## config.mk

```make
export PLATFORM = asap7
export DESIGN_NAME = arb_ram_port
export DESIGN_NICKNAME = d
export VERILOG_FILES = /design/src/rtl/arb_pkg.sv /design/src/rtl/arb_tag_pipe.sv /design/src/rtl/arb_ram_port.sv
export SDC_FILE = /design/constraint.sdc
export NUM_CORES = 1
export LEC_CHECK = 0
export ABC_AREA = 1
export ABC_CLOCK_PERIOD_IN_PS = 270
export BUFFER_PORTS_ARGS = -buffer_cell BUFx3_ASAP7_75t_R
export CAP_MARGIN = 0
export CELL_PAD_IN_SITES_DETAIL_PLACEMENT = 1
export CELL_PAD_IN_SITES_GLOBAL_PLACEMENT = 1
export CORE_MARGIN = 1.5
export CORE_UTILIZATION = 25
export CORNER = TC
export DETAILED_ROUTE_END_ITERATION = 10
export GPL_TIMING_DRIVEN = 0
export PLACE_DENSITY = 0.63
export REMOVE_ABC_BUFFERS = 1
export SYNTH_ARGS = -nofsm -noshare
export SYNTH_HDL_FRONTEND = slang
export SYNTH_SLANG_ARGS = --single-unit
```

## constraint.sdc

```tcl
# times in ps, capacitances in fF
create_clock -name clk -period 270 [get_ports clk]
set_input_delay 13.5 -clock clk [delete_from_list [all_inputs] [get_ports clk]]
set_output_delay 13.5 -clock clk [all_outputs]
set_load 0.5 [all_outputs]
```

## src/rtl/arb_pkg.sv

```systemverilog
// Shared definitions for the arbiter-to-RAM port: channel IDs, the read-tag format
// and the legal RAM latency range.
package arb_pkg;

    localparam logic [1:0] CH_A = 2'd0;
    localparam logic [1:0] CH_B = 2'd1;
    localparam logic [1:0] CH_C = 2'd2;

    localparam int TAG_W = 3;

    typedef struct packed {
        logic       vld;
        logic [1:0] chan;
    } tag_t;

    localparam int RAM_LAT_MIN = 1;
    localparam int RAM_LAT_MAX = 4;

    function automatic bit ram_lat_ok(input int lat);
        return (lat >= RAM_LAT_MIN) && (lat <= RAM_LAT_MAX);
    endfunction

endpackage

```

## src/rtl/arb_tag_pipe.sv

```systemverilog
// Shift register of read tags, DEPTH entries, one shift per cycle; no stall.
// A synchronous clear drops every tag that is in flight.
module arb_tag_pipe
    import arb_pkg::*;
#(
    parameter int DEPTH = 2
) (
    input  logic             clk,
    input  logic             clr,
    input  logic [TAG_W-1:0] tag_in,
    output logic [TAG_W-1:0] tag_out
);

    logic [TAG_W-1:0] stage_q [DEPTH];
    logic [TAG_W-1:0] stage_d [DEPTH];

    always_comb begin
        stage_d[0] = tag_in;
        for (int i = 1; i < DEPTH; i++) begin
            stage_d[i] = stage_q[i-1];
        end
    end

    always_ff @(posedge clk) begin
        for (int i = 0; i < DEPTH; i++) begin
            if (clr) begin
                stage_q[i] <= '0;
            end else begin
                stage_q[i] <= stage_d[i];
            end
        end
    end

    assign tag_out = stage_q[DEPTH-1];

endmodule

```

## src/rtl/arb_ram_port.sv

```systemverilog
// Muxes the one-hot arbiter grant onto a single-port RAM one cycle after the ack and returns
// read data to the requesting channel RAM_LAT+2 cycles after the ack; no backpressure.
module arb_ram_port
    import arb_pkg::*;
#(
    parameter int ADDR_WIDTH = 12,
    parameter int DATA_WIDTH = 8,
    parameter int RAM_LAT    = 1
) (
    input  logic                  clk,
    input  logic                  reset,
    input  logic                  ackA,
    input  logic                  ackB,
    input  logic                  ackC,
    input  logic [ADDR_WIDTH-1:0] addressA,
    input  logic [ADDR_WIDTH-1:0] addressB,
    input  logic [ADDR_WIDTH-1:0] addressC,
    input  logic [DATA_WIDTH-1:0] wrdataA,
    input  logic [DATA_WIDTH-1:0] wrdataB,
    input  logic [DATA_WIDTH-1:0] wrdataC,
    input  logic                  rdWrnA,
    input  logic                  rdWrnB,
    input  logic                  rdWrnC,
    output logic [DATA_WIDTH-1:0] rddataA,
    output logic [DATA_WIDTH-1:0] rddataB,
    output logic [DATA_WIDTH-1:0] rddataC,
    output logic                  rdvalidA,
    output logic                  rdvalidB,
    output logic                  rdvalidC,
    output logic                  ram_en,
    output logic                  ram_we,
    output logic [ADDR_WIDTH-1:0] ram_addr,
    output logic [DATA_WIDTH-1:0] ram_wdata,
    input  logic [DATA_WIDTH-1:0] ram_rdata,
    output logic                  grant_err
);

    if (!ram_lat_ok(RAM_LAT)) begin : g_bad_ram_lat
        $error("arb_ram_port: RAM_LAT %0d outside supported range 1..4", RAM_LAT);
    end

    logic [2:0]            ack;
    logic                  one_hot;
    logic                  multi_hot;
    logic [1:0]            sel_chan;
    logic                  sel_rd;
    logic [ADDR_WIDTH-1:0] sel_addr;
    logic [DATA_WIDTH-1:0] sel_wdata;

    logic                  ram_en_q, ram_en_d;
    logic                  ram_we_q, ram_we_d;
    logic [ADDR_WIDTH-1:0] ram_addr_q, ram_addr_d;
    logic [DATA_WIDTH-1:0] ram_wdata_q, ram_wdata_d;
    logic                  grant_err_q, grant_err_d;
    logic [2:0]            rdvalid_q, rdvalid_d;
    logic [DATA_WIDTH-1:0] rddata_a_q, rddata_a_d;
    logic [DATA_WIDTH-1:0] rddata_b_q, rddata_b_d;
    logic [DATA_WIDTH-1:0] rddata_c_q, rddata_c_d;

    tag_t             tag_in;
    tag_t             tag_out;
    logic [TAG_W-1:0] tag_out_raw;

    assign ack = {ackC, ackB, ackA};

    always_comb begin
        one_hot   = (ack == 3'b001) || (ack == 3'b010) || (ack == 3'b100);
        multi_hot = (ack != 3'b000) && !one_hot;

        sel_chan  = CH_A;
        sel_rd    = rdWrnA;
        sel_addr  = addressA;
        sel_wdata = wrdataA;
        case (ack)
            3'b010: begin
                sel_chan  = CH_B;
                sel_rd    = rdWrnB;
                sel_addr  = addressB;
                sel_wdata = wrdataB;
            end
            3'b100: begin
                sel_chan  = CH_C;
                sel_rd    = rdWrnC;
                sel_addr  = addressC;
                sel_wdata = wrdataC;
            end
            default: ;
        endcase

        // Address and write data only move on a legal grant so the RAM pins stay quiet when idle.
        ram_en_d    = one_hot;
        ram_we_d    = one_hot & ~sel_rd;
        ram_addr_d  = one_hot ? sel_addr  : ram_addr_q;
        ram_wdata_d = one_hot ? sel_wdata : ram_wdata_q;
        grant_err_d = grant_err_q | multi_hot;

        // The tag is loaded alongside the command so it sits in the pipe during the ram_en cycle.
        tag_in.vld  = one_hot & sel_rd;
        tag_in.chan = sel_chan;

        rdvalid_d  = 3'b000;
        rddata_a_d = rddata_a_q;
        rddata_b_d = rddata_b_q;
        rddata_c_d = rddata_c_q;
        if (tag_out.vld) begin
            case (tag_out.chan)
                CH_A: begin
                    rdvalid_d[0] = 1'b1;
                    rddata_a_d   = ram_rdata;
                end
                CH_B: begin
                    rdvalid_d[1] = 1'b1;
                    rddata_b_d   = ram_rdata;
                end
                CH_C: begin
                    rdvalid_d[2] = 1'b1;
                    rddata_c_d   = ram_rdata;
                end
                default: ;
            endcase
        end
    end

    arb_tag_pipe #(
        .DEPTH (RAM_LAT + 1)
    ) u_tag_pipe (
        .clk     (clk),
        .clr     (reset),
        .tag_in  (tag_in),
        .tag_out (tag_out_raw)
    );

    assign tag_out = tag_t'(tag_out_raw);

    always_ff @(posedge clk) begin
        if (reset) begin
            ram_en_q    <= 1'b0;
            ram_we_q    <= 1'b0;
            ram_addr_q  <= '0;
            ram_wdata_q <= '0;
            grant_err_q <= 1'b0;
            rdvalid_q   <= 3'b000;
            rddata_a_q  <= '0;
            rddata_b_q  <= '0;
            rddata_c_q  <= '0;
        end else begin
            ram_en_q    <= ram_en_d;
            ram_we_q    <= ram_we_d;
            ram_addr_q  <= ram_addr_d;
            ram_wdata_q <= ram_wdata_d;
            grant_err_q <= grant_err_d;
            rdvalid_q   <= rdvalid_d;
            rddata_a_q  <= rddata_a_d;
            rddata_b_q  <= rddata_b_d;
            rddata_c_q  <= rddata_c_d;
        end
    end

    assign ram_en    = ram_en_q;
    assign ram_we    = ram_we_q;
    assign ram_addr  = ram_addr_q;
    assign ram_wdata = ram_wdata_q;
    assign grant_err = grant_err_q;
    assign rdvalidA  = rdvalid_q[0];
    assign rdvalidB  = rdvalid_q[1];
    assign rdvalidC  = rdvalid_q[2];
    assign rddataA   = rddata_a_q;
    assign rddataB   = rddata_b_q;
    assign rddataC   = rddata_c_q;

endmodule

```

==> impl_summary.md, run 1 <==
Clock tree
The CTS sink count is 56. The level count of the clock H-tree is 2. TritonCTS built the clock tree. The number of buffers between clock root and the deepest sink is 2. The cell at the root of the clock tree is BUFx4. The worst-skew pair later-pin latency is 62 ps. The number of buffers inserted during clock tree synthesis is 5. The clock-pin slew of the registers on the worst-case setup and hold paths is 32 ps.

Setup path
The delay of the slowest critical-path stage is 84 ps. The worst register-to-register path begins at u_tag_pipe.stage_q[1][2]. For the worst setup path, the data required time is 319 ps.

The combined buffer and inverter count along the critical path is 4. In this run the worst setup path begins at ackB. The setup path with the least slack is of type input pin to flip-flop. For the worst setup path, the data arrival time is 302 ps.

Among cell families on the critical path, the largest total delay comes from simple AND/OR/NAND/NOR gates. Traced cell by cell, the critical path runs through BUFx2 -> BUFx3 -> NOR2x1 -> NAND2x2 -> NAND2x2 -> BUFx6f -> NOR2x2 -> NOR2x2 -> BUFx2 -> NOR2x2. The kind of end point of the critical path is a flip-flop.

The largest fanout on the critical path is 28. The slowest stage of the critical path is the NAND2x2 cell. The cell seen most often among critical-path stages is NOR2x2. The element type at the critical path start is an input pin.

STA
The hold violation total from the final report is 0. The worst slew margin relative to its limit is 28.1%. After layout, the minimum clock period comes to 253 ps. The clock tree skew after final layout is 3.77 ps. The part of the cycle the worst path needs is 93.7%.

Derived from the worst setup path, the maximum achievable clock frequency is 3.95 GHz. Setup repair after global routing left no endpoint under its margin. The max-slew violation count was 0. For the pin with the worst max-slew slack, the measured transition is 230 ps. The number of failing setup endpoints in the final timing report is 0.

Global route
The first global-routing pass estimated 2.06 mm of wire. The remaining global-route overflow is 0. Entering global routing, the biggest net connects 28 pins.

Global routing used 5.74% of the available tracks. The number of global-route vias before repair is 3984.

Placed design
The port buffer count is 125. The placer congestion estimate is 0.518. The final HPWL from detailed placement is 883 microns.

After detailed placement, the total cell area comes to 60.1 sq um. The count of placed standard cells including taps is 589.

Route
After detailed routing, the average wire length per cell comes to 1.82 microns. For this run, design rule violations remaining after detail routing come to 0. For this block, the routed nets add up to 1.29 mm of wire. In the routed layout, each cell is associated on average with a via count of 5.24. The number of vias in the routed layout is 3713. For this block, the initial DRC count from the detailed router was 31.

The first TritonRoute pass finished after 2 iterations. The residual antenna-violating net count after detailed routing is 0.

Yosys
For this run, the register share of the synthesized area comes to 33.8%. The post-synthesis instance area is 48.2 sq um. The most used flip-flop cell after synthesis is DFFHQNx1. Of all flip-flops after synthesis, the portion carrying an async set or reset was 0%.

The share of synthesized area in the top cell type comes to 33.8%. The largest area contributor in the netlist is DFFHQNx1. Synthesis inferred 56 register bits.

Synthesis instantiated 24 different standard cells from the library. The number of synthesis warnings is 1. Counting every instance in the synthesized netlist gives 383. Ranked by total cell area, the synthesized netlist is headed by DFFHQNx1 (34%), NOR2x2 (18%), INVx1 (9.6%), NOR2x1 (8.7%), OAI22x1 (6.3%). The average instance in the mapped netlist occupies 0.126 sq um.

Cells and area
Compared with the post-synthesis result, the final layout area differs by 45.2%. The share of the core filled with cells in the final layout is 36.7%. The total number of nets in the final design is 682.

The finished layout holds 709 standard cells, fillers aside. Once layout is done, the placed cells without fillers occupy 70.1 sq um. After filler insertion, the fill cell instance count of the layout stands at 1190. The share of layout cells above drive strength 1 is 52.2%. The antenna cell count is 0.

In the layout the commonest cells are BUFx3 (125), BUFx2 (107), INVx1 (106). Leaving out fill and tap cells, the most frequent cell in the layout is BUFx3.

Floorplan
The number of ports placed on the die boundary is 126. For this configuration, the core starts out at a cell density of 25.2%. The width of the die is 16.9 microns. The die outline height is 16.9 microns. The area of the die is 285 sq um. After floorplanning, the core was divided into 51 placement rows. The placeable core region is 191 sq um.

Power and ir drop
The worst IR drop on VDD is 3590 uV. The power per cell area is 8560 mW/mm^2. For this design the static power due to leakage is 62.8 nW. The total power consumption of the routed design is 0.000600 W.

Flow run
The total of max-cap violations is 0.

Min path
The classification of the worst-slack hold path is input pin to flip-flop. In this run the most critical hold path is launched from rdWrnC.

Run status
The flow ran to the end, and the final reports show no timing, DRC or antenna violations.
-- per-stage QoR --
| stage | TNS (ps) | setup WS [ps] | hold slack, ps |
|---|---|---|---|
| 4_1_cts | 0 | 3.54 | 3.04 |
| 5_1_grt | 0 | 6.39 | 3.02 |
| 3_5_place_dp | -1715 | -76.7 | 45.6 |
| 6_report | 0 | 17.0 | 3.94 |
| 3_3_place_gp | -1704 | -77.2 | 45.2 |
| 2_1_floorplan | -145 | -7.24 | 8.21 |
-- layer usage --
metal	global-route usage [%]	up-vias	wire [microns]
M7	0	-	0
M6	0	0	0
M5	1.58	2	50
M4	4.32	46	184
M3	11.6	172	604
M2	10.6	1911	453
M1	-	1582	-
-- synth_stat cells, types with 3 or more instances --
library cell  number
BUFx2             11
AO21x1             8
NAND3x2            3
AOI21x1           10
DFFHQNx1          56
AOI211x1          15
INVx1            106
OAI22x1           21
NOR2x2            60
NOR2x1            48
BUFx3              6
OAI21x1           20
-- final timing paths --
check,endpoint,slack (ps),cells after the start
worst max-delay path,ram_addr[2],17,10
worst min-delay path,u_tag_pipe.stage_q[0][2],4,6
worst max register to register,rddataB[5],25,4
worst min register to register,u_tag_pipe.stage_q[1][0],45,1
-- what timing repair did --
item / 4_1_cts / 5_1_grt
pin swaps: 0 / 3
resized for setup: 1 / 1
endpoints found under the setup margin: 20 / 23
setup buffers: 0 / 2
hold buffers: 106 / 0
cloned: 1 / 1
hold endpoints to repair: 50 / 0
-- cell families after synthesis --
kind of cell	share of synthesized area, %
buffers and inverters	14.3
and+or+nand+nor	30.9
AOI/OAI and AO/OA	20.7
DFF	33.8
adders and majority gates	0.272
-- power breakdown --
group	internal (W)	leakage [nW]	switching [W]
logic	0.0000890	48.9	0.0000880
registers	0.000258	12.4	0.00000315
clock network	0.0000767	1.51	0.0000848
-- sequential cells by signal (all words and copies together), names as in the netlist --
signal              cells
ram_addr               12
ram_wdata               8
rddataA                 8
rddataB                 8
rddataC                 8
u_tag_pipe.stage_q      6
rdvalid_q               3
grant_err               1
ram_en                  1
ram_we                  1
-- final cells by class --
cell class              instances  area, sq um  share of cell area [%]
clock inverters                 1        0.102                   0.146
clock buffers                   7         1.02                    1.46
flip-flops and latches         56         16.3                    23.3
repair buffers                235         19.4                    27.6
well taps                     102         2.97                    4.25
multi-input cells             199         25.4                    36.3
inverters                     109         4.83                    6.89
-- worst reg2reg max path: stages, from the launching register on --
cell and delay [ps]:
DFFHQNx1 58, INVx1 16, AND3x1 98, NOR2x1 39
AOI211x1 19
Power figures use the tool's default switching activity.
==> run 2: changes to the inputs <==
--- a/config.mk
+++ b/config.mk
@@ -15,8 +15,10 @@
 export CORE_UTILIZATION = 25
 export CORNER = TC
+export CTS_CLUSTER_SIZE = 25
 export DETAILED_ROUTE_END_ITERATION = 10
 export GPL_TIMING_DRIVEN = 0
 export PLACE_DENSITY = 0.63
 export REMOVE_ABC_BUFFERS = 1
+export SLEW_MARGIN = 10
 export SYNTH_ARGS = -nofsm -noshare
 export SYNTH_HDL_FRONTEND = slang
==> constraint.sdc (replaced) <==
# times in ps, capacitances in fF
create_clock -name clk -period 270 [get_ports clk]
set_input_delay 67.5 -clock clk [delete_from_list [all_inputs] [get_ports clk]]
set_output_delay 67.5 -clock clk [all_outputs]
set_load 0.5 [all_outputs]
==> run 2 against run 1 <==
Compared with the run above:
- setup slack better by 8.8 ps
- clock power shrank 12%
- sequential share of layout area grew 2.9 points
- global-route usage fell by 0.76 points
- combinational power decreased by 17%
- worst hold slack improved by 24 ps
- final cell count is 15% lower
- clock skew increased by 0.28 ps
- critical endpoint is now rddataB[5]
==> impl_summary.md, run 2 (same netlist as run 1, synthesis figures left out) <==
Route
The detail-routed net length per standard cell is 1.91 microns. The detail route stage leaves a number of antenna-violating nets equal to 0. The number of iterations in the first detailed-routing pass is 2. In the routed layout, each cell is associated on average with a via count of 5.32. For this block, the initial DRC count from the detailed router was 49. The total DRC errors in the routed layout is 0. Summed over all layers, the routed wires come to 1.16 mm. The number of vias in the routed layout is 3219.

Setup path
For flop-to-flop paths, the worst setup slack is 26 ps. The kind of end point of the critical path is a flip-flop. The worst setup path is launched from a flip-flop. STA puts the critical path data arrival time at 290 ps. Measured in cells, the most critical reg-to-reg path has a length of 4. The most critical setup path has its startpoint at u_tag_pipe.stage_q[1][2]. By startpoint and endpoint, the worst setup path is classified as flip-flop to flip-flop. The required time of the worst setup path is 316 ps. The most critical setup path has its endpoint at rddataB[5]. In this run the critical register-to-register path is launched from u_tag_pipe.stage_q[1][2]. The worst register-to-register path ends at rddataB[5].

The largest fanout on the critical path is 17.

STA
In this run the tightest slew margin relative to its limit is 42.3%. The max-slew violation count came to 0. The hold violation total from the final report is 0. Setup repair after global routing left no endpoint under its margin. The final period demand of the worst path is 244 ps. The transition at the pin with the smallest max-transition slack is 185 ps. The post-layout worst setup margin is 25.8 ps.

The maximum frequency from static timing analysis is 4.09 GHz. The final critical path takes up 90.5% of the cycle. Setup violations remaining at the end of the flow were counted as 0. The smallest hold slack is 27.9 ps. The clock tree skew after final layout is 4.05 ps.

Power and ir drop
The worst IR drop on VDD is 2310 uV. The proportion of power drawn by the clock network is 25.8%. Internal power comes to 0.000380 W.

Overall power consumption after layout is estimated at 0.000551 W. Of the total power, registers draw 47.4%. In this run switching power makes up 31.1% of total power.

The total net switching power is 0.000171 W. In this run the static leakage power is 54.1 nW. In this run the power density over the cells is 8850 mW/mm^2. The combinational power share is 26.8%.

Clock tree
The H-tree was split into 2 levels. The CTS sink count is 56. TritonCTS built the clock tree. The clock-pin slew of the registers on the worst-case setup and hold paths is 34 ps. The cell at the root of the clock tree is BUFx4. After clock tree synthesis, the flow added hold-fix buffers numbering 0. Clock latency on the worst-skew pair, taken at its later pin, is 62 ps. The number of buffers inserted during clock tree synthesis is 5. The number of buffers between clock root and the deepest sink is 2.

Run status
The flow ran to the end, and the final reports show no timing, DRC or antenna violations.

Placed design
The placer congestion estimate is 0.518. The worst-case setup slack after placement is -137 ps. The final HPWL from detailed placement is 882 microns. Input and output buffers added on the ports amount to 125.

Cells and area
The library cells used most frequently in the layout, excluding fill and tap cells, are BUFx3 (126), INVx1 (105), NOR2x2 (60). The repair_antennas step left the layout with diodes totalling 0. The signed area change from the synthesized netlist to the final layout is 29.0%. In the final design database the tool counted 578 nets. The library cell used most frequently in the layout, excluding fill and tap cells, is BUFx3. Counting the fill cells in the layout gives 1099. The register with the most flip-flops in the layout has 12 of them. The share of layout cells above drive strength 1 is 42.1%.

Global route
The M2 capacity usage during global routing is 10.4%. Global routing used 3.96% of the available M4 tracks. The remaining global-route overflow is 0. Entering global routing, the biggest net connects 33 pins. The number of global-route vias before repair is 3407. The global-route wire length before repair is 1.80 mm. Global routing used 4.98% of the available tracks across all layers. The layer flagged by global routing as most heavily used is M2. Global routing used 8.90% of the available M3 tracks.

Flow run
The tool flagged a number of max-cap violations equal to 0.

Floorplan
The number of rows created at floorplan is 51. The floorplan step set the die width to 16.9 microns. The die outline height is 16.9 microns. The number of ports placed on the die boundary is 126. The area of the die is 285 sq um. The effective utilization at floorplan is 25.2%. The placeable core region is 191 sq um.

Min path
The classification of the worst-slack hold path is input pin to flip-flop. The number of stages on the worst hold path is 3.
run 2: cell types whose count changed in the layout (fill, tap and decap cells not counted), sizes merged:
cell | previous run | this run
BUF | 242 | 135
NAND2 | 5 | 6
INV | 110 | 111
NAND3 | 5 | 6
run 2: layout make-up:
class                      count  area (sq um)  share of cell area, %
clock inverter                 2         0.219                  0.351
sequential                    56          16.3                   26.2
clock buffer                   6         0.714                   1.15
tap                          102          2.97                   4.78
inverter                     109          4.84                   7.78
timing repair buffer         129          11.5                   18.4
multi-input combinational    201          25.7                   41.3
run 2: worst min-delay path by stage:
stage / from / end
2_1_floorplan: u_tag_pipe.stage_q[0][0] / u_tag_pipe.stage_q[1][0]
3_3_place_gp: u_tag_pipe.stage_q[0][1] / u_tag_pipe.stage_q[1][1]
3_5_place_dp: u_tag_pipe.stage_q[0][0] / u_tag_pipe.stage_q[1][0]
4_1_cts: ram_rdata[4] / rddataC[4]
5_1_grt: ram_rdata[4] / rddataC[4]
6_report: ram_rdata[3] / rddataC[3]
run 2: layer usage:
| metal | routed length, microns | share of wire (%) |
|---|---|---|
| M7 | 0 | 0 |
| M6 | 0 | 0 |
| M5 | 44 | 3.8 |
| M4 | 163 | 14 |
| M3 | 485 | 42 |
| M2 | 465 | 40 |
run 2: power by group through the flow:
stage                     sequential, W  clock [W]  combinational, W
after floorplan                0.000272          0         0.0000910
after global placement         0.000272          0          0.000145
after detailed placement       0.000272          0          0.000145
after CTS                      0.000261   0.000148          0.000150
after global routing           0.000261   0.000154          0.000157
final                          0.000261   0.000142          0.000147
run 2: worst max-delay path, stage by stage (launching register included):
cell,delay [ps]
DFFHQNx1,58
INVx1,16
AND3x1,100
NOR2x1,33
AOI211x1,19
run 2: metrics by stage:
step                      utilization [%]  cell area (sq um)  setup TNS, ps  cells
after global routing                 32.6               62.2              0    605
after global placement               31.4               60.1          -3054    589
after floorplan                         -               46.2          -1288    362
after detailed placement             31.4               60.1          -3000    589
final                                32.6               62.2              0    605
after CTS                            32.4               62.0              0    603
run 2: repair_timing:
action                     4_1_cts  5_1_grt
setup buffers                    4        0
pin swaps                        3        2
setup endpoints to repair       23       20
gates resized for setup          2        0
gates cloned                     2        2
==> run 3: changes to the inputs <==
- REMOVE_ABC_BUFFERS: 1 -> default
==> run 3 against run 2 <==
Compared with the run above:
- clock-buffer cell count grew 1
- clock power grew 23%
- global-route usage grew 0.092 points
- largest cell class unchanged
==> impl_summary.md, run 3 (same netlist as run 1, synthesis figures left out) <==
Run status
The flow ran to the end, and the final reports show no timing, DRC or antenna violations.

Floorplan
The floorplan step set the die height to 16.9 microns. After floorplanning, the core was sized to cover 191 sq um. The initial utilization of the core area, before any placement, comes to 25.2%. The floorplan step set the die width to 16.9 microns.

The number of rows created at floorplan is 51. The die covers 285 sq um. During I/O placement, the number of pins put on the boundary was 126.

Cells and area
In the final layout, flip-flops and latches occupy 16.3 sq um. The register with the most flip-flops in the layout has 12 of them. The commonest non-fill, non-tap cell in the layout is BUFx3. The layout filler cell count is 1137. In the layout the commonest cells are BUFx3 (130), INVx1 (106), NOR2x2 (60). The post-route netlist has 43.7% of its cells at a drive strength greater than 1. The multi-input gate area in the final layout is 25.0 sq um.

The antenna cell count is 0. The count of non-filler cells in the finished layout is 617. The total number of nets in the final design is 590.

The signed area change from the synthesized netlist to the final layout is 31.7%.

Setup path
Of all nets on the critical path, the largest fanout is 10. The kind of end point of the critical path is a flip-flop. Data arrives at the worst endpoint at 271 ps.

STA classifies the critical path startpoint as a flip-flop. The start-to-end type of the worst setup path is flip-flop to flip-flop. The required time of the worst setup path is 317 ps.

The count of cells along the worst register-to-register path is 6.

STA
The max-slew violation count is 0. The summed negative setup slack over all endpoints is 0 ps. The maximum frequency from static timing analysis is 4.47 GHz. The number of failing setup endpoints in the final timing report is 0.

The hold violation total from the final report came to 0. The transition at the pin with the smallest max-transition slack is 90.3 ps. The clock period could shrink to 224 ps. The clock arrives with 4.32 ps of skew. The part of the cycle the worst path needs is 82.9%. The worst slew margin relative to its limit is 71.8%. Setup repair after global routing left no endpoint under its margin.

Placed design
The count of placed standard cells including taps is 609. The placer congestion estimate is 0.530. The final HPWL from detailed placement is 985 microns. The port buffer count is 124.

Power and ir drop
For this design the ratio of total power to cell area is 9190 mW/mm^2. The worst IR drop on VDD is 2200 uV. The leakage power summed over all cells is 56.6 nW.

Flow run
Across the run, the number of max-cap violations was 0.

Route
For this run, the detailed router's first-pass iteration total came to 4. After detailed routing, the number of remaining DRC violations is 0. The residual antenna-violating net count after detailed routing is 0. The detail-routed net length per standard cell is 1.84 microns.

Wires add up to 1.14 mm. After detailed routing, the number of vias per cell comes to 5.24. The iteration-0 DRC count of the detailed router is 36. The routed layout has 3234 vias.

Global route
For this run, the total global-route usage over all layers was measured as 5.08%. The first global-routing pass estimated 1.80 mm of wire. The remaining global-route overflow is 0. The number of global-route vias before repair was 3568. Entering global routing, the biggest net connects 19 pins.

Clock tree
The worst-skew pair later-pin latency is 62 ps. The level count of the clock H-tree is 2. The total of hold buffers inserted after clock tree synthesis is 0. The number of buffers inserted during clock tree synthesis is 5.

The number of setup buffers added after CTS is 0. The clock-pin slew of the registers on the worst-case setup and hold paths is 34 ps. The CTS sink count is 56. The cell at the root of the clock tree is BUFx4. In this run the deepest clock path goes through 2 buffers. The number of gates resized after CTS was 0. The TritonCTS clock tree is done.

Min path
The number of stages on the worst hold path is 3. The classification of the worst-slack hold path is input pin to flip-flop.

Yosys
Counting every net in the synthesized netlist gives 459.
-- run 3: changes by cell type in the layout (fill, tap and decap cells not counted), moves of 2 or more --
cell	delta
BUFx2	+11
BUFx3	+4
BUFx6f	-3
BUFx12f	+2
BUFx4f	+2
-- run 3: path summary, 6_finish.rpt --
kind	startpoint	to	slack, ps
max	u_tag_pipe.stage_q[1][2]	rddataB[6]	46
max reg2reg	u_tag_pipe.stage_q[1][2]	rddataB[6]	46
min reg2reg	u_tag_pipe.stage_q[0][2]	u_tag_pipe.stage_q[1][2]	45
min	ram_rdata[4]	rddataC[4]	28
-- run 3: area by class of cell --
type	instances	area share (%)
Inverter	109	7.60
Clock buffer	7	1.81
Multi-Input combinational cell	197	39.4
Clock inverter	1	0.505
Timing Repair Buffer	124	17.1
Sequential cell	56	25.7
Buffer	21	3.28
Tap cell	102	4.68
-- run 3: per-stage QoR --
| stage | setup slack, ps | total power, W | hold slack (ps) | util [%] | area, sq um |
|---|---|---|---|---|---|
| floorplan | 47.8 | 0.000371 | 48.9 | - | 48.2 |
| global placement | 5.35 | 0.000421 | 49.2 | 32.5 | 62.1 |
| detailed placement | 2.43 | 0.000423 | 49.5 | 32.5 | 62.1 |
| CTS | 43.5 | 0.000593 | 24.3 | 33.2 | 63.5 |
| global route | 33.6 | 0.000606 | 22.8 | 33.2 | 63.5 |
| finish | 46.2 | 0.000584 | 27.7 | 33.2 | 63.5 |
-- run 3: routing by layer --
metal	vias to the layer above	global-route usage (%)	routed length, microns	share of wire [%]
M3	154	9.67	508	45
M4	72	3.56	142	12
M2	1609	9.49	410	36
M1	1397	-	-	-
M7	-	0	0	0
M6	0	0	0	0
M5	2	2.30	75	6.6
-- run 3: where the power goes --
| part | leakage (nW) | internal (W) | switching (W) |
|---|---|---|---|
| sequential | 12.4 | 0.000258 | 0.00000314 |
| clock | 1.76 | 0.0000889 | 0.0000859 |
| combinational | 42.4 | 0.0000684 | 0.0000792 |
-- run 3: critical path: stages (launching register included) --
cell and delay [ps]:
DFFHQNx1 59, INVx1 15, AND3x1 25, BUFx2 36, BUFx3 40, NOR2x1 16, AOI211x1 16
